The PDK used here is IHP SG13G2 with a modified .lib file: the timing, capacitance and power values were changed, while the .lef, .gds and wire RC files are unchanged. All results below are for the modified .lib, and differ from what the original PDK gives.

<file path="config.mk">
export PLATFORM = ihp-sg13g2
export DESIGN_NAME = pwm_multi
export DESIGN_NICKNAME = d
export VERILOG_FILES = /design/src/rtl/pwm_pkg.sv /design/src/rtl/pwm_cmp_ch.sv /design/src/rtl/pwm_multi.sv
export SDC_FILE = /design/constraint.sdc
export NUM_CORES = 1
export LEC_CHECK = 0
export BUFFER_PORTS_ARGS = -buffer_cell sg13g2_buf_2
export CAP_MARGIN = 20
export CORE_MARGIN = 20
export CORE_UTILIZATION = 57
export DETAILED_ROUTE_END_ITERATION = 7
export GPL_TIMING_DRIVEN = 0
export LIB_FILES = /design/modified/sg13g2_stdcell_typ_1p20V_25C.lib
export PLACE_DENSITY = 0.77
export SYNTH_ARGS = -nofsm -noshare
export SYNTH_HDL_FRONTEND = slang
export SYNTH_SLANG_ARGS = --single-unit
</file>
<file path="constraint.sdc">
create_clock -name CLK -period 5 [get_ports CLK]
set_input_delay 1 -clock CLK [delete_from_list [all_inputs] [get_ports CLK]]
set_output_delay 1 -clock CLK [all_outputs]
set_load 0.02 [all_outputs]
</file>
<file path="src/rtl/pwm_pkg.sv">
// Shared definitions for the multi-channel PWM generator.
//   MODE_EDGE / MODE_CENTER : counter mode encodings (MODE input, shadow/active mode)
//   DIR_UP / DIR_DOWN       : DIR output encodings
//   cnt_state_e             : counter/direction state machine states
package pwm_pkg;

  localparam logic MODE_EDGE   = 1'b0;
  localparam logic MODE_CENTER = 1'b1;

  localparam logic DIR_UP   = 1'b0;
  localparam logic DIR_DOWN = 1'b1;

  typedef enum logic [1:0] {
    StIdle,
    StUp,
    StDown
  } cnt_state_e;

endpackage

</file>
<file path="src/rtl/pwm_cmp_ch.sv">
// One PWM channel: duty compare against the shared counter, polarity and output register.
//   clk_i, rst_i : clock, asynchronous active-high reset
//   en_i         : counter enable; when low the output parks at the inactive level (pol_i)
//   count_i      : shared period counter value for the current cycle
//   duty_i       : effective duty compare value for the current cycle
//   le_sel_i     : 1 = compare with <=, 0 = compare with <
//   pol_i        : 1 = inverted (active-low) output, applied live
//   pwm_o        : registered PWM output
module pwm_cmp_ch #(
  parameter int unsigned WIDTH = 8
) (
  input  logic             clk_i,
  input  logic             rst_i,
  input  logic             en_i,
  input  logic [WIDTH-1:0] count_i,
  input  logic [WIDTH-1:0] duty_i,
  input  logic             le_sel_i,
  input  logic             pol_i,
  output logic             pwm_o
);

  logic raw;
  logic pwm_d, pwm_q;

  always_comb begin
    raw   = le_sel_i ? (count_i <= duty_i) : (count_i < duty_i);
    pwm_d = en_i ? (raw ^ pol_i) : pol_i;
  end

  always_ff @(posedge clk_i or posedge rst_i) begin
    if (rst_i) begin
      pwm_q <= 1'b0;
    end else begin
      pwm_q <= pwm_d;
    end
  end

  assign pwm_o = pwm_q;

endmodule

</file>
<file path="src/rtl/pwm_multi.sv">
// Multi-channel PWM generator with a shared edge- or center-aligned period counter.
//   CLK, RST    : clock, asynchronous active-high reset
//   EN          : counter enable; 0 holds the counter idle and outputs at POL
//   LOAD        : one-cycle strobe capturing MODE/PERIOD/DUTY into the shadow registers
//   MODE        : 0 = edge-aligned, 1 = center-aligned
//   PERIOD      : period value P
//   DUTY        : per-channel duty, channel i = DUTY[i*WIDTH +: WIDTH]
//   POL         : per-channel output inversion, applied live
//   PWM         : registered PWM outputs
//   CYCLE_START : registered pulse for the first cycle (count 0, going up) of each period
//   DIR         : registered counter direction (0 = up, 1 = down), same latency as PWM
module pwm_multi
  import pwm_pkg::*;
#(
  parameter int unsigned WIDTH    = 8,
  parameter int unsigned CHANNELS = 4
) (
  input  logic                      CLK,
  input  logic                      RST,
  input  logic                      EN,
  input  logic                      LOAD,
  input  logic                      MODE,
  input  logic [WIDTH-1:0]          PERIOD,
  input  logic [CHANNELS*WIDTH-1:0] DUTY,
  input  logic [CHANNELS-1:0]       POL,
  output logic [CHANNELS-1:0]       PWM,
  output logic                      CYCLE_START,
  output logic                      DIR
);

  localparam logic [WIDTH-1:0] One = WIDTH'(1);

  logic                      shadow_mode_d, shadow_mode_q;
  logic [WIDTH-1:0]          shadow_period_d, shadow_period_q;
  logic [CHANNELS*WIDTH-1:0] shadow_duty_d, shadow_duty_q;
  logic                      active_mode_d, active_mode_q;
  logic [WIDTH-1:0]          active_period_d, active_period_q;
  logic [CHANNELS*WIDTH-1:0] active_duty_d, active_duty_q;
  logic                      load_pend_d, load_pend_q;
  logic [WIDTH-1:0]          count_d, count_q;
  cnt_state_e                state_d, state_q;
  logic                      dir_d, dir_q;
  logic                      cycle_start_d, cycle_start_q;

  logic                      boundary;
  logic                      xfer;
  logic                      eff_mode;
  logic [WIDTH-1:0]          eff_period;
  logic [CHANNELS*WIDTH-1:0] eff_duty;
  logic                      le_sel;

  always_comb begin
    boundary = (count_q == '0) && (state_q != StDown);
    // While idle the counter is parked, so pending values move across every cycle.
    xfer     = load_pend_q && (boundary || !EN);

    // The boundary cycle itself already runs on the values being transferred, so the
    // whole new period (including its count-0 cycle) uses one consistent setting.
    eff_mode   = xfer ? shadow_mode_q   : active_mode_q;
    eff_period = xfer ? shadow_period_q : active_period_q;
    eff_duty   = xfer ? shadow_duty_q   : active_duty_q;

    active_mode_d   = eff_mode;
    active_period_d = eff_period;
    active_duty_d   = eff_duty;

    shadow_mode_d   = LOAD ? MODE   : shadow_mode_q;
    shadow_period_d = LOAD ? PERIOD : shadow_period_q;
    shadow_duty_d   = LOAD ? DUTY   : shadow_duty_q;
    // A LOAD coinciding with a transfer re-arms the pending flag for the new values.
    load_pend_d     = LOAD || (load_pend_q && !xfer);

    count_d = '0;
    state_d = StIdle;
    if (EN) begin
      if (eff_period == '0) begin
        count_d = '0;
        state_d = StUp;
      end else if (eff_mode == MODE_EDGE) begin
        count_d = (count_q >= eff_period) ? '0 : count_q + One;
        state_d = StUp;
      end else if (state_q == StDown) begin
        if (count_q <= One) begin
          count_d = '0;
          state_d = StUp;
        end else begin
          count_d = count_q - One;
          state_d = StDown;
        end
      end else if (count_q >= eff_period) begin
        // Peak reached: turn around. With P = 1 the down leg is empty.
        count_d = eff_period - One;
        state_d = (eff_period == One) ? StUp : StDown;
      end else begin
        count_d = count_q + One;
        state_d = StUp;
      end
    end

    // Center mode compares with <= on the down leg and at the peak; including the peak
    // keeps high time at 2*D so that D = P gives a full period.
    le_sel = (eff_mode == MODE_CENTER) && (eff_period != '0) &&
             ((state_q == StDown) || (count_q == eff_period));

    cycle_start_d = EN && boundary;
    dir_d         = (EN && (state_q == StDown)) ? DIR_DOWN : DIR_UP;
  end

  always_ff @(posedge CLK or posedge RST) begin
    if (RST) begin
      shadow_mode_q   <= MODE_EDGE;
      shadow_period_q <= '0;
      shadow_duty_q   <= '0;
      active_mode_q   <= MODE_EDGE;
      active_period_q <= '0;
      active_duty_q   <= '0;
      load_pend_q     <= 1'b0;
      count_q         <= '0;
      state_q         <= StIdle;
      dir_q           <= DIR_UP;
      cycle_start_q   <= 1'b0;
    end else begin
      shadow_mode_q   <= shadow_mode_d;
      shadow_period_q <= shadow_period_d;
      shadow_duty_q   <= shadow_duty_d;
      active_mode_q   <= active_mode_d;
      active_period_q <= active_period_d;
      active_duty_q   <= active_duty_d;
      load_pend_q     <= load_pend_d;
      count_q         <= count_d;
      state_q         <= state_d;
      dir_q           <= dir_d;
      cycle_start_q   <= cycle_start_d;
    end
  end

  genvar i;
  for (i = 0; i < CHANNELS; i++) begin : g_ch
    pwm_cmp_ch #(
      .WIDTH(WIDTH)
    ) u_ch (
      .clk_i   (CLK),
      .rst_i   (RST),
      .en_i    (EN),
      .count_i (count_q),
      .duty_i  (eff_duty[i*WIDTH +: WIDTH]),
      .le_sel_i(le_sel),
      .pol_i   (POL[i]),
      .pwm_o   (PWM[i])
    );
  end

  assign CYCLE_START = cycle_start_q;
  assign DIR         = dir_q;

endmodule

</file>
<file path="ihp-sg13g2_excerpts/config.mk">
# Excerpt of ihp-sg13g2/config.mk
# A value set with ?= is a default, which the design's own settings replace.
export DONT_USE_CELLS += \
sg13g2_lgcp_1 \
sg13g2_sighold \
sg13g2_slgcp_1 \
sg13g2_dfrbp_2
export IO_PLACER_V ?= Metal2
export IO_PLACER_H ?= Metal3
export MIN_ROUTING_LAYER    ?= Metal2
export MAX_ROUTING_LAYER    ?= Metal5
</file>
<file path="ihp-sg13g2_excerpts/tech.lef">
# Excerpt of ihp-sg13g2/lef/sg13g2_tech.lef
LAYER Metal1
  TYPE ROUTING ;
  DIRECTION HORIZONTAL ;
  PITCH 0.42 ;
  WIDTH 0.16 ;
END Metal1
LAYER Metal2
  TYPE ROUTING ;
  DIRECTION VERTICAL ;
  PITCH 0.48 ;
  WIDTH 0.20 ;
END Metal2
LAYER Metal3
  TYPE ROUTING ;
  DIRECTION HORIZONTAL ;
  PITCH 0.42 ;
  WIDTH 0.20 ;
END Metal3
LAYER Metal4
  TYPE ROUTING ;
  DIRECTION VERTICAL ;
  PITCH 0.48 ;
  WIDTH 0.20 ;
END Metal4
LAYER Metal5
  TYPE ROUTING ;
  DIRECTION HORIZONTAL ;
  PITCH 0.42 ;
  WIDTH 0.20 ;
END Metal5
# Excerpt of ihp-sg13g2/lef/sg13g2_stdcell.lef
SITE CoreSite
  CLASS CORE ;
  SIZE 0.48 BY 3.78 ;
END CoreSite
</file>
<file path="ihp-sg13g2_excerpts/setRC.tcl">
# Excerpt of ihp-sg13g2/setRC.tcl
# kohm/um and pF/um, for estimates until the routed wires are extracted.
set_layer_rc -layer Metal2 -resistance 2.53519E-03 -capacitance 1.69121E-04
set_layer_rc -layer Metal3 -resistance 1.54329E-03 -capacitance 1.82832E-04
set_layer_rc -layer Metal4 -resistance 6.31424E-04 -capacitance 1.66454E-04
set_layer_rc -layer Metal5 -resistance 6.84051E-04 -capacitance 8.57431E-05
set_wire_rc -signal -resistance 2.07259E-03 -capacitance 1.73072E-04
set_wire_rc -clock -resistance 2.48603E-03 -capacitance 1.44812E-04
</file>
<file path="ihp-sg13g2_excerpts/modified/cells.lib">
/* modified .lib (not the original values) */
/* Excerpt of the modified library that the flow read. It holds, for a selection of cell families,
   the type with the most instances after synthesis (run 1). Some cells of the worst setup path
   after synthesis (run 1) are included. Some of that path's arcs have their delay table, with only
   the index points near the path's slews and loads. Where several tables fit an arc's edges, the
   slowest sets its delay; tables that set no delay on this path are left out. The other tables are
   samples, cut to their first index points. Everything else is left out. */
/* /design/modified/sg13g2_stdcell_typ_1p20V_25C.lib (modified) */
library (sg13g2_stdcell_typ_1p20V_25C) {
  delay_model : table_lookup;
  capacitive_load_unit (1,pf);
  leakage_power_unit : "1pW";
  time_unit : "1ns";
  voltage_unit : "1V";
  input_threshold_pct_fall : 50;
  input_threshold_pct_rise : 50;
  nom_voltage : 1.2;
  output_threshold_pct_fall : 50;
  output_threshold_pct_rise : 50;
  slew_lower_threshold_pct_fall : 20;
  slew_lower_threshold_pct_rise : 20;
  slew_upper_threshold_pct_fall : 80;
  slew_upper_threshold_pct_rise : 80;
  power_lut_template (POWER_7x7ds1) {
    variable_1 : input_transition_time;
    variable_2 : total_output_net_capacitance;
  }
  lu_table_template (TIMING_DELAY_7x7ds1) {
    variable_1 : input_net_transition;
    variable_2 : total_output_net_capacitance;
  }
  power_lut_template (passive_POWER_7x1ds1) {
    variable_1 : input_transition_time;
  }
  cell (sg13g2_a21oi_1) {
    area : 9.072;
    cell_leakage_power : 128.214;
    pin (Y) {
      direction : "output";
      function : "!((A1*A2)+B1)";
    }
    pin (A1) {
      direction : "input";
      capacitance : 0.0029235;
    }
    pin (A2) {
      direction : "input";
      capacitance : 0.00295801;
    }
    pin (B1) {
      direction : "input";
      capacitance : 0.00279194;
    }
  }
  cell (sg13g2_a221oi_1) {
    area : 14.5152;
    pin (Y) {
      direction : "output";
      function : "!((A1*A2)+(B1*B2)+C1)";
      timing () {
        related_pin : "B2";
        timing_sense : negative_unate;
        timing_type : combinational;
        when : "(A1 * !A2 * B1 * !C1)";
        cell_rise (TIMING_DELAY_7x7ds1) {
          index_1 ("0.0186, 0.0966, 0.174");
          index_2 ("0.001, 0.0234");
          values ( \
            "0.110556, 0.316107", \
            "0.140355, 0.347718", \
            "0.162214, 0.375271" \
          );
        }
      }
    }
    pin (A1) {
      direction : "input";
      capacitance : 0.00287755;
    }
    pin (A2) {
      direction : "input";
      capacitance : 0.0029124;
    }
    pin (B1) {
      direction : "input";
      capacitance : 0.00283679;
    }
    pin (B2) {
      direction : "input";
      capacitance : 0.00292997;
    }
    pin (C1) {
      direction : "input";
      capacitance : 0.00277022;
    }
  }
  cell (sg13g2_and2_1) {
    area : 9.072;
    cell_leakage_power : 82.566;
    pin (X) {
      direction : "output";
      function : "(A*B)";
      timing () {
        related_pin : "A";
        timing_sense : positive_unate;
        timing_type : combinational;
        cell_rise (TIMING_DELAY_7x7ds1) {
          index_1 ("0.0186, 0.0966, 0.174");
          index_2 ("0.001, 0.0234, 0.039");
          values ( \
            "0.0722643, 0.147239, 0.194876", \
            "0.107351, 0.183387, 0.23094", \
            "0.130376, 0.207313, 0.255112" \
          );
        }
      }
    }
    pin (A) {
      direction : "input";
      capacitance : 0.00322905;
    }
    pin (B) {
      direction : "input";
      capacitance : 0.00322087;
    }
  }
  cell (sg13g2_buf_1) {
    area : 7.2576;
    cell_leakage_power : 116.936;
    pin (X) {
      direction : "output";
      function : "A";
    }
    pin (A) {
      direction : "input";
      capacitance : 0.00264817;
    }
  }
  cell (sg13g2_buf_4) {
    area : 14.5152;
    pin (X) {
      direction : "output";
      function : "A";
      timing () {
        related_pin : "A";
        timing_sense : positive_unate;
        timing_type : combinational;
        cell_fall (TIMING_DELAY_7x7ds1) {
          index_1 ("0.0186, 0.0966, 0.174");
          index_2 ("0.001, 0.0936, 0.156");
          values ( \
            "0.069938, 0.141844, 0.181506", \
            "0.111827, 0.184862, 0.2247", \
            "0.139468, 0.21484, 0.254642" \
          );
        }
      }
    }
    pin (A) {
      direction : "input";
      capacitance : 0.00433152;
    }
  }
  cell (sg13g2_dfrbpq_1) {
    area : 48.9888;
    cell_leakage_power : 576.883;
    pin (Q) {
      direction : "output";
      function : "IQ";
      timing () {
        related_pin : "CLK";
        timing_sense : non_unate;
        timing_type : rising_edge;
        cell_rise (TIMING_DELAY_7x7ds1) {
          index_1 ("0.0186, 0.0966, 0.174");
          index_2 ("0.001, 0.0234, 0.039");
          values ( \
            "0.178196, 0.252574, 0.301954", \
            "0.221027, 0.29606, 0.345573", \
            "0.250289, 0.325185, 0.374685" \
          );
        }
      }
    }
    pin (CLK) {
      direction : "input";
      capacitance : 0.00365598;
      internal_power () {
        rise_power (passive_POWER_7x1ds1) {
          index_1 ("0.0186, 0.0966, 0.174");
          values ( \
            "0.0143608, 0.0138587, 0.013893" \
          );
        }
      }
    }
    pin (D) {
      direction : "input";
      capacitance : 0.0018739;
    }
    pin (RESET_B) {
      direction : "input";
      capacitance : 0.00671439;
    }
    ff (IQ,IQN) {
      clear : "RESET_B'";
      clocked_on : "CLK";
      next_state : "D";
    }
  }
  cell (sg13g2_inv_1) {
    area : 5.4432;
    cell_leakage_power : 36.5419;
    pin (Y) {
      direction : "output";
      function : "!(A)";
      timing () {
        related_pin : "A";
        timing_sense : negative_unate;
        timing_type : combinational;
        cell_rise (TIMING_DELAY_7x7ds1) {
          index_1 ("0.0186, 0.0966");
          index_2 ("0.001, 0.0234, 0.039");
          values ( \
            "0.0199478, 0.08235, 0.124293", \
            "0.0386384, 0.123558, 0.167172" \
          );
        }
      }
    }
    pin (A) {
      direction : "input";
      capacitance : 0.0025807;
    }
  }
  cell (sg13g2_mux2_1) {
    area : 18.144;
    cell_leakage_power : 236.485;
    pin (X) {
      direction : "output";
      function : "(!S*A0)+(S*A1)";
      timing () {
        related_pin : "S";
        timing_sense : negative_unate;
        timing_type : combinational;
        when : "(A0 * !A1)";
        cell_fall (TIMING_DELAY_7x7ds1) {
          index_1 ("0.0186, 0.0966, 0.174");
          index_2 ("0.001, 0.0234");
          values ( \
            "0.217613, 0.321354", \
            "0.270027, 0.373655", \
            "0.303428, 0.40687" \
          );
        }
      }
      internal_power () {
        related_pin : "S";
        rise_power (POWER_7x7ds1) {
          index_1 ("0.0186, 0.0966");
          index_2 ("0.001, 0.0234, 0.039");
          values ( \
            "0.00989368, 0.0103085, 0.0103385", \
            "0.00979412, 0.0101879, 0.0102516" \
          );
        }
      }
    }
    pin (A0) {
      direction : "input";
      capacitance : 0.00333666;
    }
    pin (A1) {
      direction : "input";
      capacitance : 0.00346153;
    }
    pin (S) {
      direction : "input";
      capacitance : 0.00606037;
    }
  }
  cell (sg13g2_nand2_1) {
    area : 7.2576;
    cell_leakage_power : 48.7474;
    pin (Y) {
      direction : "output";
      function : "!(A*B)";
    }
    pin (A) {
      direction : "input";
      capacitance : 0.00277049;
    }
    pin (B) {
      direction : "input";
      capacitance : 0.002859;
    }
  }
  cell (sg13g2_nand2b_1) {
    area : 9.072;
    pin (Y) {
      direction : "output";
      function : "!(!A_N*B)";
      timing () {
        related_pin : "A_N";
        timing_sense : positive_unate;
        timing_type : combinational;
        cell_fall (TIMING_DELAY_7x7ds1) {
          index_1 ("0.0186, 0.0966");
          index_2 ("0.001, 0.0234, 0.039");
          values ( \
            "0.0626503, 0.158686, 0.222765", \
            "0.0948581, 0.191487, 0.25572" \
          );
        }
      }
    }
    pin (A_N) {
      direction : "input";
      capacitance : 0.00215249;
    }
    pin (B) {
      direction : "input";
      capacitance : 0.00290436;
    }
  }
  cell (sg13g2_nor2_1) {
    area : 7.2576;
    cell_leakage_power : 92.8743;
    pin (Y) {
      direction : "output";
      function : "!(A+B)";
      timing () {
        related_pin : "A";
        timing_sense : negative_unate;
        timing_type : combinational;
        cell_rise (TIMING_DELAY_7x7ds1) {
          index_1 ("0.0186, 0.0966, 0.174");
          index_2 ("0.001, 0.0234");
          values ( \
            "0.0474011, 0.195396", \
            "0.07414, 0.230565", \
            "0.0886688, 0.261251" \
          );
        }
      }
    }
    pin (A) {
      direction : "input";
      capacitance : 0.00361841;
    }
    pin (B) {
      direction : "input";
      capacitance : 0.00347368;
    }
  }
  cell (sg13g2_o21ai_1) {
    area : 9.072;
    cell_leakage_power : 121.574;
    pin (Y) {
      direction : "output";
      function : "!((A1+A2)*B1)";
      timing () {
        related_pin : "A2";
        timing_sense : negative_unate;
        timing_type : combinational;
        cell_rise (TIMING_DELAY_7x7ds1) {
          index_1 ("0.0186, 0.0966, 0.174");
          index_2 ("0.001, 0.0234, 0.039");
          values ( \
            "0.0619928, 0.229346, 0.34316", \
            "0.0931712, 0.267112, 0.381299", \
            "0.115055, 0.304003, 0.418654" \
          );
        }
      }
    }
    pin (A1) {
      direction : "input";
      capacitance : 0.00337155;
    }
    pin (A2) {
      direction : "input";
      capacitance : 0.0033406;
    }
    pin (B1) {
      direction : "input";
      capacitance : 0.00320963;
    }
  }
  cell (sg13g2_or3_1) {
    area : 12.7008;
    cell_leakage_power : 99.9769;
    pin (X) {
      direction : "output";
      function : "(A+B+C)";
    }
    pin (A) {
      direction : "input";
      capacitance : 0.00241263;
    }
    pin (B) {
      direction : "input";
      capacitance : 0.0023507;
    }
    pin (C) {
      direction : "input";
      capacitance : 0.00223486;
    }
  }
  cell (sg13g2_or4_1) {
    area : 14.5152;
    pin (X) {
      direction : "output";
      function : "(A+B+C+D)";
      timing () {
        related_pin : "A";
        timing_sense : positive_unate;
        timing_type : combinational;
        cell_fall (TIMING_DELAY_7x7ds1) {
          index_1 ("0.0186, 0.0966");
          index_2 ("0.001, 0.0234");
          values ( \
            "0.210547, 0.30882", \
            "0.240136, 0.338385" \
          );
        }
      }
    }
    pin (A) {
      direction : "input";
      capacitance : 0.0024067;
    }
    pin (B) {
      direction : "input";
      capacitance : 0.00232235;
    }
    pin (C) {
      direction : "input";
      capacitance : 0.00229188;
    }
    pin (D) {
      direction : "input";
      capacitance : 0.00221553;
    }
  }
  cell (sg13g2_xnor2_1) {
    area : 14.5152;
    cell_leakage_power : 118.808;
    pin (Y) {
      direction : "output";
      function : "!(A^B)";
      timing () {
        related_pin : "B";
        timing_sense : positive_unate;
        timing_type : combinational;
        when : "A";
        cell_rise (TIMING_DELAY_7x7ds1) {
          index_1 ("0.0966, 0.174");
          index_2 ("0.001, 0.0234");
          values ( \
            "0.0933078, 0.156856", \
            "0.113161, 0.177541" \
          );
        }
      }
      internal_power () {
        related_pin : "B";
        rise_power (POWER_7x7ds1) {
          index_1 ("0.0186, 0.0966");
          index_2 ("0.001, 0.0234, 0.039");
          values ( \
            "0.0101024, 0.0100604, 0.00983124", \
            "0.00967419, 0.0098744, 0.00982575" \
          );
        }
      }
    }
    pin (A) {
      direction : "input";
      capacitance : 0.00736454;
    }
    pin (B) {
      direction : "input";
      capacitance : 0.00666569;
    }
  }
}
</file>
(results with the modified .lib)
After elaboration in Yosys (flattened, before gate mapping)

Cells that the tools add are included.

Input bits: 49
Output and inout bits: 6
Register bits: 99
Word-level logic and storage cells: 77

Reduce and logical (&&, ||, !) cells: 15
Muxes and demuxes: 26
Bitwise operators: 4
Order comparisons: 10
$add $sub $neg: 3
Equality and inequality tests: 4

Operators with widths:

| kind                | number |
|---|---|
| $mux 8              | 8 |
| $le 8x8->1          | 4 |
| $lt 8x8->1          | 4 |
| $mux 32             | 1 |
| $logic_not 8->1     | 2 |
| $sub 8x1->8 const B | 2 |
| $mux 2              | 7 |
| $mux 1              | 10 |
| $add 8x1->8 const B | 1 |
| $eq 8x1->1 const B  | 1 |
| $eq 8x8->1          | 1 |
| $ge 8x8->1          | 1 |
| $le 8x1->1 const B  | 1 |
| $reduce_bool 8->1   | 1 |
| $logic_and 1x1->1   | 7 |
| $xor 1x1->1         | 4 |
| $logic_or 1x1->1    | 3 |
| $eq 2x2->1 const B  | 1 |
| $logic_not 1->1     | 2 |
| $ne 2x2->1 const B  | 1 |

Depth between registers and ports, before layout

Gate-level depths: netlist (run 1).

Depth after elaboration: 12
Gate-level depth with buffers: 17
Mapped depth without buffers: 10

By module

Synthesis (run 1) repeated with hierarchy kept, for this count alone.

Cells, all modules: 558
Area, all modules: 9969.6 um2

Modules (own cells, without submodules):

| module     | instances | area each (um2) | sequential area each (um2) | cells an instance |
|---|---|---|---|---|
| pwm_multi  | 1         | 8402.3          | 4653.9                     | 410 |
| pwm_cmp_ch | 4         | 391.8           | 49.0                       | 37 |

Worst setup path before layout (run 1)

OpenSTA, ideal clock, no wires.

Path type: in2reg
From: in EN
To: reg g_ch[0].u_ch.pwm_q
Buffers on the path: 6
Path slack: 1.800 ns
Setup time: 0.149 ns
Required time: 4.851 ns
Stages on the path: 15
Arrival time: 3.051 ns
Cells stage by stage: buf_2 > nand2b_1 > buf_1 > o21ai_1 > buf_4 > mux2_1 > buf_4 > or4_1 > or3_1 > buf_4 > o21ai_1 > buf_4 > a221oi_1 > a221oi_1 > xnor2_1

Longest elaborated chain between the ends: 10
Elaborated cells between the ends (all ways): 16
Classes of those cells: 2 x order compare; 1 x eq/ne; 5 x mux; 1 x bitwise; 7 x reduce/logical

RTL lines:

| item                                                  | line                               | RTL |
|---|---|---|
| start, declared                                       | pwm_multi.sv:20                    | `input logic EN,` |
| $logic_not 1->1 (*)                                   | pwm_multi.sv:55                    | `xfer = load_pend_q && (boundary \|\| !EN);` |
| $logic_or 1x1->1 (*)                                  | pwm_multi.sv:55                    |  |
| $logic_and 1x1->1 (*)                                 | pwm_multi.sv:55                    |  |
| $mux 8 (*)                                            | pwm_multi.sv:60                    | `eff_period = xfer ? shadow_period_q : active_period_q;` |
| named net active_period_d[1]                          | pwm_multi.sv:37                    | `logic [WIDTH-1:0] active_period_d, active_period_q;` |
| $eq 8x8->1 or $reduce_bool 8->1 (tied branches)       | pwm_multi.sv:103, pwm_multi.sv:102 |  |
| $logic_or 1x1->1 or $logic_and 1x1->1 (tied branches) | pwm_multi.sv:103, pwm_multi.sv:102 |  |
| $logic_and 1x1->1 (*)                                 | pwm_multi.sv:102                   | `le_sel = (eff_mode == MODE_CENTER) && (eff_period != '0) &&` |
| $mux 1 (*)                                            | pwm_cmp_ch.sv:26                   | `raw = le_sel_i ? (count_i <= duty_i) : (count_i < duty_i);` |
| $xor 1x1->1 (*)                                       | pwm_cmp_ch.sv:27                   | `pwm_d = en_i ? (raw ^ pol_i) : pol_i;` |
| $mux 1 (*)                                            | pwm_cmp_ch.sv:27                   |  |
| named net g_ch[0].u_ch.pwm_d                          | pwm_cmp_ch.sv:23                   | `logic pwm_d, pwm_q;` |
| end signal, assigned                                  | pwm_cmp_ch.sv:34                   | `pwm_q <= pwm_d;` |
| end, declared                                         | pwm_cmp_ch.sv:23                   |  |

Mark *: on every way through the listed nets, which the timed path passes. The rest lies on a longest branch.
A chain may end at the register's enable or synchronous reset.

Final worst setup path (run 1)

From: reg count_q[3]
To: reg count_q[6]

Longest elaborated chain between the ends: 11
Elaborated cells between the ends (all ways): 19
Classes of those cells: 3 x add/sub; 2 x order compare; 9 x mux; 5 x reduce/logical

RTL lines:

| item                                      | line                                              | RTL |
|---|---|---|
| start, declared                           | pwm_multi.sv:40                                   | `logic [WIDTH-1:0] count_d, count_q;` |
| start signal, assigned                    | pwm_multi.sv:130                                  | `count_q <= count_d;` |
| $logic_not 8->1 (*)                       | pwm_multi.sv:53                                   | `boundary = (count_q == '0) && (state_q != StDown);` |
| $logic_and 1x1->1 (*)                     | pwm_multi.sv:53                                   |  |
| $logic_or 1x1->1 (*)                      | pwm_multi.sv:55                                   |  |
| $logic_and 1x1->1 (*)                     | pwm_multi.sv:55                                   |  |
| $mux 8 (*)                                | pwm_multi.sv:60                                   |  |
| named net active_period_d[4]              | pwm_multi.sv:37                                   |  |
| $sub 8x1->8 or $ge 8x8->1 (tied branches) | pwm_multi.sv:92, pwm_multi.sv:80, pwm_multi.sv:90 |  |
| $mux 8                                    | pwm_multi.sv:90                                   | `end else if (count_q >= eff_period) begin` |
| $mux 8                                    | pwm_multi.sv:82                                   | `end else if (state_q == StDown) begin` |
| $mux 8                                    | pwm_multi.sv:79                                   | `end else if (eff_mode == MODE_EDGE) begin` |
| $mux 8 (*)                                | pwm_multi.sv:76                                   | `if (eff_period == '0) begin` |
| $mux 8 (*)                                | pwm_multi.sv:75                                   | `if (EN) begin` |
| named net count_d[6]                      | pwm_multi.sv:40                                   |  |

Marked as above.

Use of the excerpt's cells after synthesis (run 1)

Cells by type:

| cell             | number | area (um2) |
|---|---|---|
| dfrbpq_1         | 99     | 4849.9 |
| mux2_1           | 82     | 1487.8 |
| xnor2_1          | 40     | 580.6 |
| o21ai_1          | 36     | 326.6 |
| nand2_1          | 32     | 232.2 |
| nor2_1           | 30     | 217.7 |
| inv_1            | 27     | 147.0 |
| a21oi_1          | 25     | 226.8 |
| buf_1            | 24     | 174.2 |
| and2_1           | 17     | 154.2 |
| a221oi_1         | 10     | 145.2 |
| buf_4            | 9      | 130.6 |
| nand2b_1         | 9      | 81.6 |
| or3_1            | 6      | 76.2 |
| or4_1            | 2      | 29.0 |
| other types (19) | 118    | 1333.0 |
| all cells        | 566    | 10192.7 |

Slew, load and delay along the worst setup path after synthesis (run 1)

OpenSTA, ideal clock, no wires.

Path type: in2reg
Input arrival: 1.0000 ns

Arc by arc:

| cell     | timing arc | transitions  | input transition (ns) | load (pF) | arc delay (ns) | output arrival (ns) |
|---|---|---|---|---|---|---|
| buf_2    | A to X     | fall to fall | 0.0000                | 0.0298    | 0.1018         | 1.1018 |
| nand2b_1 | A_N to Y   | fall to fall | 0.0639                | 0.0026    | 0.0883         | 1.1901 |
| buf_1    | A to X     | fall to fall | 0.0454                | 0.0222    | 0.1308         | 1.3209 |
| o21ai_1  | B1 to Y    | fall to rise | 0.0859                | 0.0045    | 0.0652         | 1.3862 |
| buf_4    | A to X     | rise to rise | 0.0897                | 0.0346    | 0.1532         | 1.5394 |
| mux2_1   | S to X     | rise to fall | 0.0597                | 0.0042    | 0.2598         | 1.7991 |
| buf_4    | A to X     | fall to fall | 0.0620                | 0.0230    | 0.1104         | 1.9096 |
| or4_1    | A to X     | fall to fall | 0.0377                | 0.0119    | 0.2658         | 2.1754 |
| or3_1    | C to X     | fall to fall | 0.0798                | 0.0042    | 0.1647         | 2.3400 |
| buf_4    | A to X     | fall to fall | 0.0431                | 0.0121    | 0.0917         | 2.4317 |
| o21ai_1  | A2 to Y    | fall to rise | 0.0283                | 0.0045    | 0.0923         | 2.5240 |
| buf_4    | A to X     | rise to rise | 0.0937                | 0.0270    | 0.1485         | 2.6725 |
| a221oi_1 | C1 to Y    | rise to fall | 0.0520                | 0.0115    | 0.0662         | 2.7387 |
| a221oi_1 | B2 to Y    | fall to rise | 0.1180                | 0.0067    | 0.1995         | 2.9382 |
| xnor2_1  | B to Y     | rise to rise | 0.1616                | 0.0019    | 0.1125         | 3.0507 |

Arrival time: 3.0507 ns
Required time: 4.8512 ns
Path slack: 1.8005 ns

(results with the modified .lib)
==> results of run 1 <==
metal layers:
layer | share of wire [%] | global-route usage [%]
Metal5 | 0.32 | 0
Metal4 | 6.0 | 0.104
Metal3 | 45 | 15.4
Metal2 | 49 | 25.3
critical path, delay by kind of cell (launching register included):
kind            cells  cell delay, ns
compound gates      4            0.65
buf+inv            10            1.69
flops               1            0.22
mux                 2            0.75
simple gates        4            0.69
cells by family after synthesis:
group | count (synthesis)
and+or+nand+nor | 172
DFF | 99
AOI/OAI and AO/OA | 95
muxes | 83
buffers and inverters | 73
xor gates and xnor gates | 44
worst max path at each step:
stage / end / slack (ns)
finish: count_q[6] / 0.84
floorplan: CYCLE_START / 1.54
global placement: shadow_duty_q[2] / 0.91
global route: count_q[1] / 0.65
detailed placement: count_q[1] / 0.72
CTS: count_q[1] / 0.92
sequential cells by signal, summed over array words and instances, names as in the netlist:
register         cells
DIR                  1
shadow_mode_q        1
count_q              8
active_duty_q       32
active_period_q      8
active_mode_q        1
shadow_duty_q       32
shadow_period_q      8
state_q              2
g_ch.u_ch.pwm_o      4
load_pend_q          1
CYCLE_START          1
stage by stage:
stage	hold WS (ns)	total power, W
after floorplan	0.316	0.00280
after global placement	0.334	0.00302
after detailed placement	0.337	0.00310
after CTS	0.358	0.00381
after global routing	0.380	0.00395
final	0.360	0.00382
final cells by class:
type	instances	area [µm²]	area share, %
flip-flops and latches	99	4850	42.0
multi-input cells	394	4730	40.9
repair buffers	95	784	6.78
clock buffers	30	581	5.02
plain buffers	46	466	4.03
inverters	27	147	1.27
cells in the mapped netlist (2+ instances only):
cell	n
dfrbpq_1	99
mux2_1	82
xnor2_1	40
o21ai_1	36
nand2_1	32
nor2_1	30
inv_1	27
a21oi_1	25
buf_1	24
nand3_1	20
and2_1	17
a22oi_1	16
nor3_1	11
a221oi_1	10
and4_1	10
buf_2	10
buf_4	9
nand2b_1	9
nand4_1	8
nor2b_1	8
nor4_1	8
a21o_1	6
or3_1	6
or2_1	5
xor2_1	4
buf_8	3
a21oi_2	2
nor4_2	2
or4_1	2
power groups by stage:
stage	clock [W]	combinational (W)	sequential (W)
5_1_grt	0.000744	0.00137	0.00184
6_report	0.000709	0.00128	0.00183
4_1_cts	0.000715	0.00126	0.00183
3_3_place_gp	0	0.00117	0.00185
3_5_place_dp	0	0.00125	0.00185
2_1_floorplan	0	0.000957	0.00184
==> impl_results.md, run 1 <==
- Outcome: complete, but fails checks
- Failing checks: max-fanout violations
- Max Cap Violations: 0
- CTS tree: built
- Xor and xnor area share after synthesis: ~6.3%
- Mapped Area: 0.0102 mm²
- Drt total wl: roughly 22 mm
- Nets@finish: about 730
- R2r setup slk: approximately 0.84 ns
- Placed insts: 661
- Switching power: ~0.00097 W
- Mean Syn Cell Area: between 15 and 20 µm²
- Hold wc startpoint: shadow_mode_q
- Vias per cell: about 6.9
- Cts hold-fix bufs: 0
- Synthesized Nets: approximately 620
- Setup repair after global routing missed its margin: false
- Final cell count without fillers: 691
- Worst EP arrival: approximately 4.4 ns
- Gr usage total: under 10%
- Metal3 wire len: 9.74 mm
- Rows: 34
- Comb power frac: around a third
- Multiplexer share of the synthesized area: roughly 15%
- Metal2 Wirelength: approximately 11 mm
- Sw Share: between 20% and 30%
- Initial antenna violation count: 0
- Tcrit/Tclk final: 83.3%
- Slew HR: about four fifths
- Worst skew pair latency: around 0.42 ns
- Most frequent cells in the layout: dfrbpq_1 (99), mux2_1 (82), buf_1 (67), buf_2 (62), xnor2_1 (40)
- Hold Vio Cnt, Final: 0
- Main combinational cell family by area after synthesis: simple AND/OR/NAND/NOR gates
- Placed cell area: 0.0110 mm²
- DP HPWL: about 17 mm
- Yosys top cell by area: dfrbpq_1
- Max-fanout violation count: 1
- Final WS setup: ~0.84 ns
- Peak VDD IR: between 3 and 4 mV
- Buffer count from post-CTS setup fixing: 0
- Remaining DRCs: 0
- Worst path cell trace: buf_8, buf_1, or4_1, buf_4, nand2b_1, buf_4, buf_1, o21ai_1, buf_4, buf_8, buf_1, mux2_2, a221oi_1, nor4_2, a21oi_2, nor2_2, buf_4, buf_1, mux2_1, a221oi_1
- Synth warn: 1
- Register area share after synthesis: between 40% and 50%
- First-pass DRT Iterations: 5
- Pre-CTS setup slack: approximately 0.72 ns
- P&R area growth vs syn: 13.4%
- Startpoint types: flip-flop
- # Taps: 0
- CP Capture Type: flip-flop
- Placeable Area: ~0.017 mm²
- Vias: about 4.8k
- 1st-iter DRT viols: about 460
- I/O Buffers: 52
- Number of global-route vias before repair: 4758
- Worst setup path start: count_q[3]
- Die Wd: ~170 µm
- Die height: around 170 µm
- Ys flop type: dfrbpq_1
- Root buf cell: buf_4
- Leading post-synthesis cells by cell area: dfrbpq_1 (48%), mux2_1 (15%), xnor2_1 (5.7%)
- Reg2reg end: count_q[6]
- Ant. Diodes: 0
- Grt total ovfl: 0
- Clk_skew: between 0.006 and 0.007 ns
- Final setup violation count: 0
- Max-slew violation count: 0
- Max H-tree Level: 4
- Clock tree buffer depth: 2
- WL Metal4: ~1.3 mm
- TNS Setup: 0 ns
- Reg2Reg Depth: 20
- Initial core utilization: between 50% and 60%
- WS Path Type: flip-flop to flip-flop
- Final instance area: between 0.01 and 0.015 mm²
- Post-synthesis compound-gate area fraction: a little under a tenth
- Hold path endpoint: shadow_mode_q
- Slowest cell delay on critical path: 0.39 ns
- Proportion of netlist area held by the largest area contributor: between 40 and 50%
- Flops & latches, synth: 99
- Sequential power share: 47.9%
- Crit path time final: between 4 and 5 ns
- R2r startpoint: count_q[3]
- Commonest non-fill, non-tap cell in the layout: dfrbpq_1
- Crit-path slowest cell: mux2_2
- WHS Path Cells: 2
- Layout cell share with drive strength beyond 1: 16.1%
- Simple-Gate Fraction of Synth Area: about 16%
- Worst-path fanout max: 8
- Clock sinks: between 90 and 100
- CTS Buf Count: 17
- Pleak: approximately 310 nW
- Fillers: 803
- Final core utilization: 67.4%
- Io pins: 55
- Post-CTS Resized: 0
- Clk pin slew, worst setup/hold paths: approximately 0.050 ns
- Pin count of the biggest net entering global routing: 17
- Data required, critical path: about 5.3 ns
- Peak Freq: approximately 240 MHz
- HP Class: flip-flop to flip-flop
- Worst-margin pin slew: ~0.46 ns
- Cells after Synth: roughly 570
- Internal power: around 0.0029 W
- Synth cell types: 34
- PD cells: ~330 mW/mm²
- GPL Wtd Cong: approximately 0.53
- Clk pwr share: roughly a fifth
- First-pass GRT wire length: roughly 34 mm
- DIE AREA: 0.0302 mm²
- ANT nets after route: 0
- Drt wl/cell: between 30 and 40 µm
No activity file was read; power rests on OpenSTA's default activity.
==> run 2, diff against run 1 <==
clock period = 3.95 ns   (was 5 ns; I/O delays follow)
(results with the modified .lib)
==> run 2 against run 1 <==
The run still ends with max-fanout violations unresolved. Non-clock buffer count rose by 2. Register-to-register slack got worse by 0.66 ns. Count of clock-buffer cells in the layout is the same. Sequential cell count unchanged. Critical path type unchanged. Largest power group unchanged.
==> impl_results.md, run 2 (synthesis gave the netlist of run 1 again) <==
- Initial antenna violation count: 0
- Clk pwr share: between 10% and 20%
- Vias per cell: ~6.9
- Grt total ovfl: 0
- Outcome: complete, but fails checks
- Pwr Total: 0.00485 W
- Die Wd: 174 µm
- P&R area growth vs syn: 13.7%
- Worst skew pair latency: 0.42 ns
- Setup repair after global routing missed its margin: false
- Placed cell area: roughly 0.011 mm²
- Worst-path fanout max: 8
- Final instance area: approximately 0.012 mm²
- Max-fanout violation count: 1
- I/O Buffers: between 50 and 60
- TNS Setup: 0 ns
- Clk_skew: between 0.005 and 0.006 ns
- Slew HR: between 80% and 90%
- Fillers: 796
- Max-slew violation count: 0
- Sequential power share: approximately 48%
- PD cells: about 420 mW/mm²
- Worst EP arrival: about 4 ns
- Cell mode on critical path: buf_4
- Cts hold-fix bufs: 0
- Sw Share: between 20% and 30%
- Gr usage total: under 10%
- Startpoint types: flip-flop
- Clk pin slew, worst setup/hold paths: 0.05 ns
- WS Path Type: flip-flop to flip-flop
- CP Capture Type: flip-flop
- HP Class: flip-flop to flip-flop
- DP HPWL: 16.8 mm
- Biggest regs: active_duty_q (32), shadow_duty_q (32)
- Vias: between 4k and 5k
- Slowest cell delay on critical path: approximately 0.31 ns
- First-pass GRT wire length: 33.8 mm
- Metal3 wire len: approximately 9.7 mm
- Nets@finish: between 700 and 800
- First-pass DRT Iterations: 5
- Delay-heaviest family, CP: buffers and inverters
- Root buf cell: buf_4
- Worst-margin pin slew: about 0.45 ns
- GPL Wtd Cong: ~0.53
- Initial core utilization: 59.4%
- CTS Buf Count: 17
- Final setup violation count: 0
- Metal2 Wirelength: around 11 mm
- WHS Path Cells: 2
- Peak Freq: between 200 and 300 MHz
- ANT nets after route: 0
- Hold Vio Cnt, Final: 0
- Most frequent cells in the layout: dfrbpq_1 (99), mux2_1 (81), buf_2 (68), buf_1 (63), xnor2_1 (40)
- Switching power: between 0.001 and 0.0015 W
- Final WS setup: approximately 0.18 ns
- Number of global-route vias before repair: 4752
- WP buf/inv: 10
- Internal power: 0.00362 W
- 1st-iter DRT viols: roughly 490
- Placeable Area: roughly 0.017 mm²
- Ant. Diodes: 0
- DIE AREA: ~0.030 mm²
- Remaining DRCs: 0
- CTS tree: built
- Layout cell share with drive strength beyond 1: roughly 17%
- Drt wl/cell: 31.7 µm
- Commonest non-fill, non-tap cell in the layout: dfrbpq_1
- Crit path time final: about 3.8 ns
- Rows: 34
- Max Cap Violations: 0
- Data required, critical path: approximately 4.2 ns
- Io pins: 55
- Crit. path cell count: 20
- Reg2Reg Depth: 20
- Comb power frac: ~34%
- Worst path cell trace: buf_8, buf_1, or4_1, buf_4, nand2b_1, buf_4, buf_1, o21ai_1, buf_4, buf_8, buf_2, mux2_2, a221oi_1, nor4_2, a21oi_2, nor2_2, buf_4, buf_2, mux2_1, a221oi_1
- Peak VDD IR: a little under 5 mV
- Tcrit/Tclk final: a little over nine tenths
- Crit-path slowest cell: mux2_1
- Max H-tree Level: 4
- Clock sinks: 99
- Drt total wl: 21.9 mm
- Pre-CTS setup slack: -0.117 ns
- Pleak: 310 nW
- Pin count of the biggest net entering global routing: 17
- Failing checks: max-fanout violations
- WL Metal4: about 1.5 mm
- # Taps: 0
- Clock tree buffer depth: 2
- Hold Slack: 0.359 ns
- Die height: ~170 µm
## run 2: changes by cell type in the layout (fill, tap and decap cells not counted), sizes merged
cell,change
buf,+2
## run 2: repair_timing
item / 4_1_cts / 5_1_grt
gates resized for setup: 1 / 6
setup buffers: 0 / 2
endpoints found under the setup margin: 9 / 10
pin swaps: 0 / 0
## run 2: worst paths after layout
kind / start / to / slack, ns
setup / recovery: count_q[2] / count_q[6] / 0.18
hold / removal: shadow_mode_q / shadow_mode_q / 0.36
setup reg to reg: count_q[2] / count_q[6] / 0.18
hold reg to reg: shadow_mode_q / shadow_mode_q / 0.36
max in group asynchronous: RST / g_ch[0].u_ch.pwm_o / 2.18
min in group asynchronous: RST / state_q[1] / 0.87
## run 2: layout make-up
cell class	count	area [µm²]	area share, %
flip-flops and latches	99	4850	41.9
multi-input cells	394	4730	40.8
repair buffers	97	809	6.99
clock buffers	30	581	5.01
plain buffers	46	466	4.03
inverters	27	147	1.27
## run 2: worst min-delay path, cell delays in order, from the launching register on
cell and delay [ns]:
dfrbpq_1 0.21, inv_1 0.05, o21ai_1 0.06
## run 2: layer usage
metal,track usage (%),share of wire [%]
Metal5,0,0.12
Metal4,0.104,7.0
Metal3,15.4,44
Metal2,25.3,48
## run 2: power by group through the flow
stage	Clock [W]	Sequential (W)	Combinational, W
after CTS	0.000905	0.00232	0.00160
after floorplan	0	0.00233	0.00121
after detailed placement	0	0.00234	0.00158
after global placement	0	0.00235	0.00148
after global routing	0.000942	0.00233	0.00174
final	0.000897	0.00232	0.00163
## run 2: per-stage QoR
stage	util, %	cells
after CTS	67.4	691
after global placement	62.2	618
after global routing	67.6	693
final	67.6	693
after detailed placement	64.0	661
after floorplan	-	566
==> run 3, diff against run 2 <==
SYNTH_HIERARCHICAL = 1   (was unset)
(results with the modified .lib)
==> run 3 against run 2 <==
The flow still finishes with violations (max-fanout violations). Cell count is 0.58% lower. Final area down 1.7%. Total power grew 1.7%. Utilization down 0.41 points. Sequential share of layout area up 0.71 points. Combinational power increased by 4%. Via count shrank 5.0%. Largest cell class unchanged. Critical endpoint is now g_ch[0].u_ch/pwm_o. Clock skew down 0.0018 ns. Clock power hardly changed. Critical path depth grew 1.
==> impl_results.md, run 3 <==
- Outcome: complete, but fails checks
- Failing checks: max-fanout violations
- Main combinational cell family by area after synthesis: simple AND/OR/NAND/NOR gates
- Final setup violation count: 0
- # Taps: 0
- Slew HR: roughly 86%
- Final cell count without fillers: 689
- GPL Wtd Cong: around 0.48
- Pleak: between 300 and 400 nW
- Commonest non-fill, non-tap cell in the layout: dfrbpq_1
- Gr usage total: 9.22%
- Clk pwr share: about 18%
- Die height: between 150 and 200 µm
- CTS tree: built
- Fillers: 785
- Placed insts: 659
- Layout cell share with drive strength beyond 1: 16.7%
- Drt total wl: about 20 mm
- Max Cap Violations: 0
- First-pass DRT Iterations: 5
- Flops & latches, synth: 99
- Pwr Total: 0.00493 W
- Worst EP arrival: between 3 and 4 ns
- CTS Buf Count: 17
- P&R area growth vs syn: 14.2%
- Placeable Area: roughly 0.017 mm²
- Root buf cell: buf_4
- Remaining DRCs: 0
- Synth cell types: 38
- Clock tree buffer depth: 2
- Rows: 34
- Xor and xnor area share after synthesis: ~4.7%
- Io pins: 55
- WS Path Type: input port to flip-flop
- WHS Path Cells: 2
- Vias per cell: 6.57
- Register area share after synthesis: 48.6%
- Cells after Synth: approximately 560
- Worst setup path start: EN
- Simple-Gate Fraction of Synth Area: 17.5%
- HP Class: flip-flop to flip-flop
- Synth warn: 7
- Sequential Area: 0.00485 mm²
- PD cells: about 430 mW/mm²
- Peak Freq: approximately 270 MHz
- Worst-path fanout max: 8
- Hold Vio Cnt, Final: 0
- Ys flop type: dfrbpq_1
- Initial antenna violation count: 0
- Initial core utilization: ~59%
- Grt total ovfl: 0
- First-pass GRT wire length: between 30 and 40 mm
- Data required, critical path: 4.23 ns
- Pin count of the biggest net entering global routing: 17
- Die Wd: between 150 and 200 µm
- Sw Share: 25.4%
- WL Metal4: 1.15 mm
- Clk pin slew, worst setup/hold paths: approximately 0.050 ns
- ANT nets after route: 0
- Worst-margin pin slew: roughly 0.35 ns
- Max H-tree Level: 4
- Switching power: around 0.0013 W
- Most common library cells after synthesis: dfrbpq_1 (99), mux2_1 (77), inv_1 (49)
- Ant. Diodes: 0
- Setup repair after global routing missed its margin: false
- Sequential power share: between 40% and 50%
- Worst skew pair latency: a little over 0.4 ns
- Mean Syn Cell Area: 17.9 µm²
- I/O Buffers: 53
- Leading post-synthesis cells by cell area: dfrbpq_1 (49%), mux2_1 (14%), xnor2_1 (3.8%)
- Multiplexer share of the synthesized area: between 10% and 20%
- Metal3 wire len: between 8 and 9 mm
- Max-slew violation count: 0
- Max-fanout violation count: 1
- Reg2Reg Depth: 20
- Synthesized Nets: 607
- Mapped Area: 0.00997 mm²
- Biggest regs: active_duty_q (32), shadow_duty_q (32)
- Proportion of netlist area held by the largest area contributor: just under 50%
- Drt wl/cell: 28.9 µm
- Vias: 4530
- Most frequent cells in the layout: dfrbpq_1 (99), mux2_1 (77), buf_2 (60), buf_1 (57), inv_1 (49)
- Internal power: roughly 0.0037 W
- Final core utilization: roughly two thirds
- Yosys top cell by area: dfrbpq_1
- Multi-input logic area: ~0.0046 mm²
- Nets@finish: roughly 730
- Tcrit/Tclk final: between 90% and 100%
- Comb power frac: between 30% and 40%
- Peak VDD IR: 5.11 mV
- R2r startpoint: count_q[4]
- Post-synthesis compound-gate area fraction: 9.37%
- Number of global-route vias before repair: between 4k and 5k
- Clock sinks: around 100
- DIE AREA: approximately 0.03 mm²
- Top-count cell post-synth: dfrbpq_1
- 1st-iter DRT viols: ~370
- Crit path time final: roughly 3.7 ns
- Startpoint types: input port
- Hold wc startpoint: shadow_period_q[5]
- Clk_skew: just over 0.004 ns
- Metal2 Wirelength: slightly above 10 mm
- DP HPWL: around 15 mm
- CP Capture Type: flip-flop
==> run 3: what timing repair did <==
item / 4_1_cts / 5_1_grt
setup buffers: 0 / 0
hold buffers: 0 / 0
endpoints found under the setup margin: 4 / 10
resized for setup: 3 / 2
==> run 3: path summary, 6_finish.rpt <==
kind	to	slack, ns
worst min register to register	shadow_period_q[5]	0.34
worst max register to register	g_ch[0].u_ch/pwm_o	0.36
max in group asynchronous	shadow_duty_q[15]	2.04
min in group asynchronous	g_ch[3].u_ch/pwm_o	0.65
worst max-delay path	g_ch[0].u_ch/pwm_o	0.26
worst min-delay path	shadow_period_q[5]	0.34
==> run 3: logic make-up after synthesis <==
family	Yosys count
simple gates	181
flops	99
compound gates	96
mux	78
buf+inv	72
xor+xnor	32
==> run 3: stage by stage <==
step / setup slack, ns / instance area (µm²) / TNS [ns] / hold WS, ns
2_1_floorplan: 0.790 / 9970 / 0 / 0.303
3_3_place_gp: 0.106 / 10500 / 0 / 0.317
3_5_place_dp: -0.514 / 10800 / -3.53 / 0.326
4_1_cts: 0.0445 / 11400 / 0 / 0.343
5_1_grt: 0.0562 / 11400 / 0 / 0.369
6_report: 0.260 / 11400 / 0 / 0.342
==> run 3: cell type report <==
cell class | count | share of cell area [%]
Sequential cell | 99 | 42.6
Multi-Input combinational cell | 387 | 40.0
Timing Repair Buffer | 101 | 7.34
Clock buffer | 30 | 5.10
Buffer | 22 | 2.53
Inverter | 50 | 2.41
==> run 3: routing by layer <==
layer	part of all wire [%]	track usage, %	up-vias
Metal1	-	-	2262
Metal2	52	23.7	2054
Metal3	42	14.0	212
Metal4	5.7	0.435	2
Metal5	0.065	0	-
==> run 3: power by group through the flow <==
stage | sequential (W) | clock (W) | combinational, W
final | 0.00233 | 0.000898 | 0.00170
after detailed placement | 0.00236 | 0 | 0.00166
after floorplan | 0.00239 | 0 | 0.00127
after CTS | 0.00234 | 0.000907 | 0.00168
after global routing | 0.00235 | 0.000945 | 0.00182
after global placement | 0.00242 | 0 | 0.00149
==> run 3: worst max-delay path: stages <==
cell	delay, ns
buf_2	0.09
buf_2	0.18
buf_2	0.13
buf_1	0.18
inv_1	0.15
a21oi_1	0.16
or3_1	0.15
buf_4	0.14
buf_16	0.10
buf_2	0.17
and2_1	0.14
a21oi_1	0.11
inv_1	0.16
buf_1	0.16
buf_1	0.24
nand2_1	0.20
nor2b_2	0.21
nand4_1	0.14
a21oi_1	0.10
a22oi_1	0.13
xnor2_1	0.11
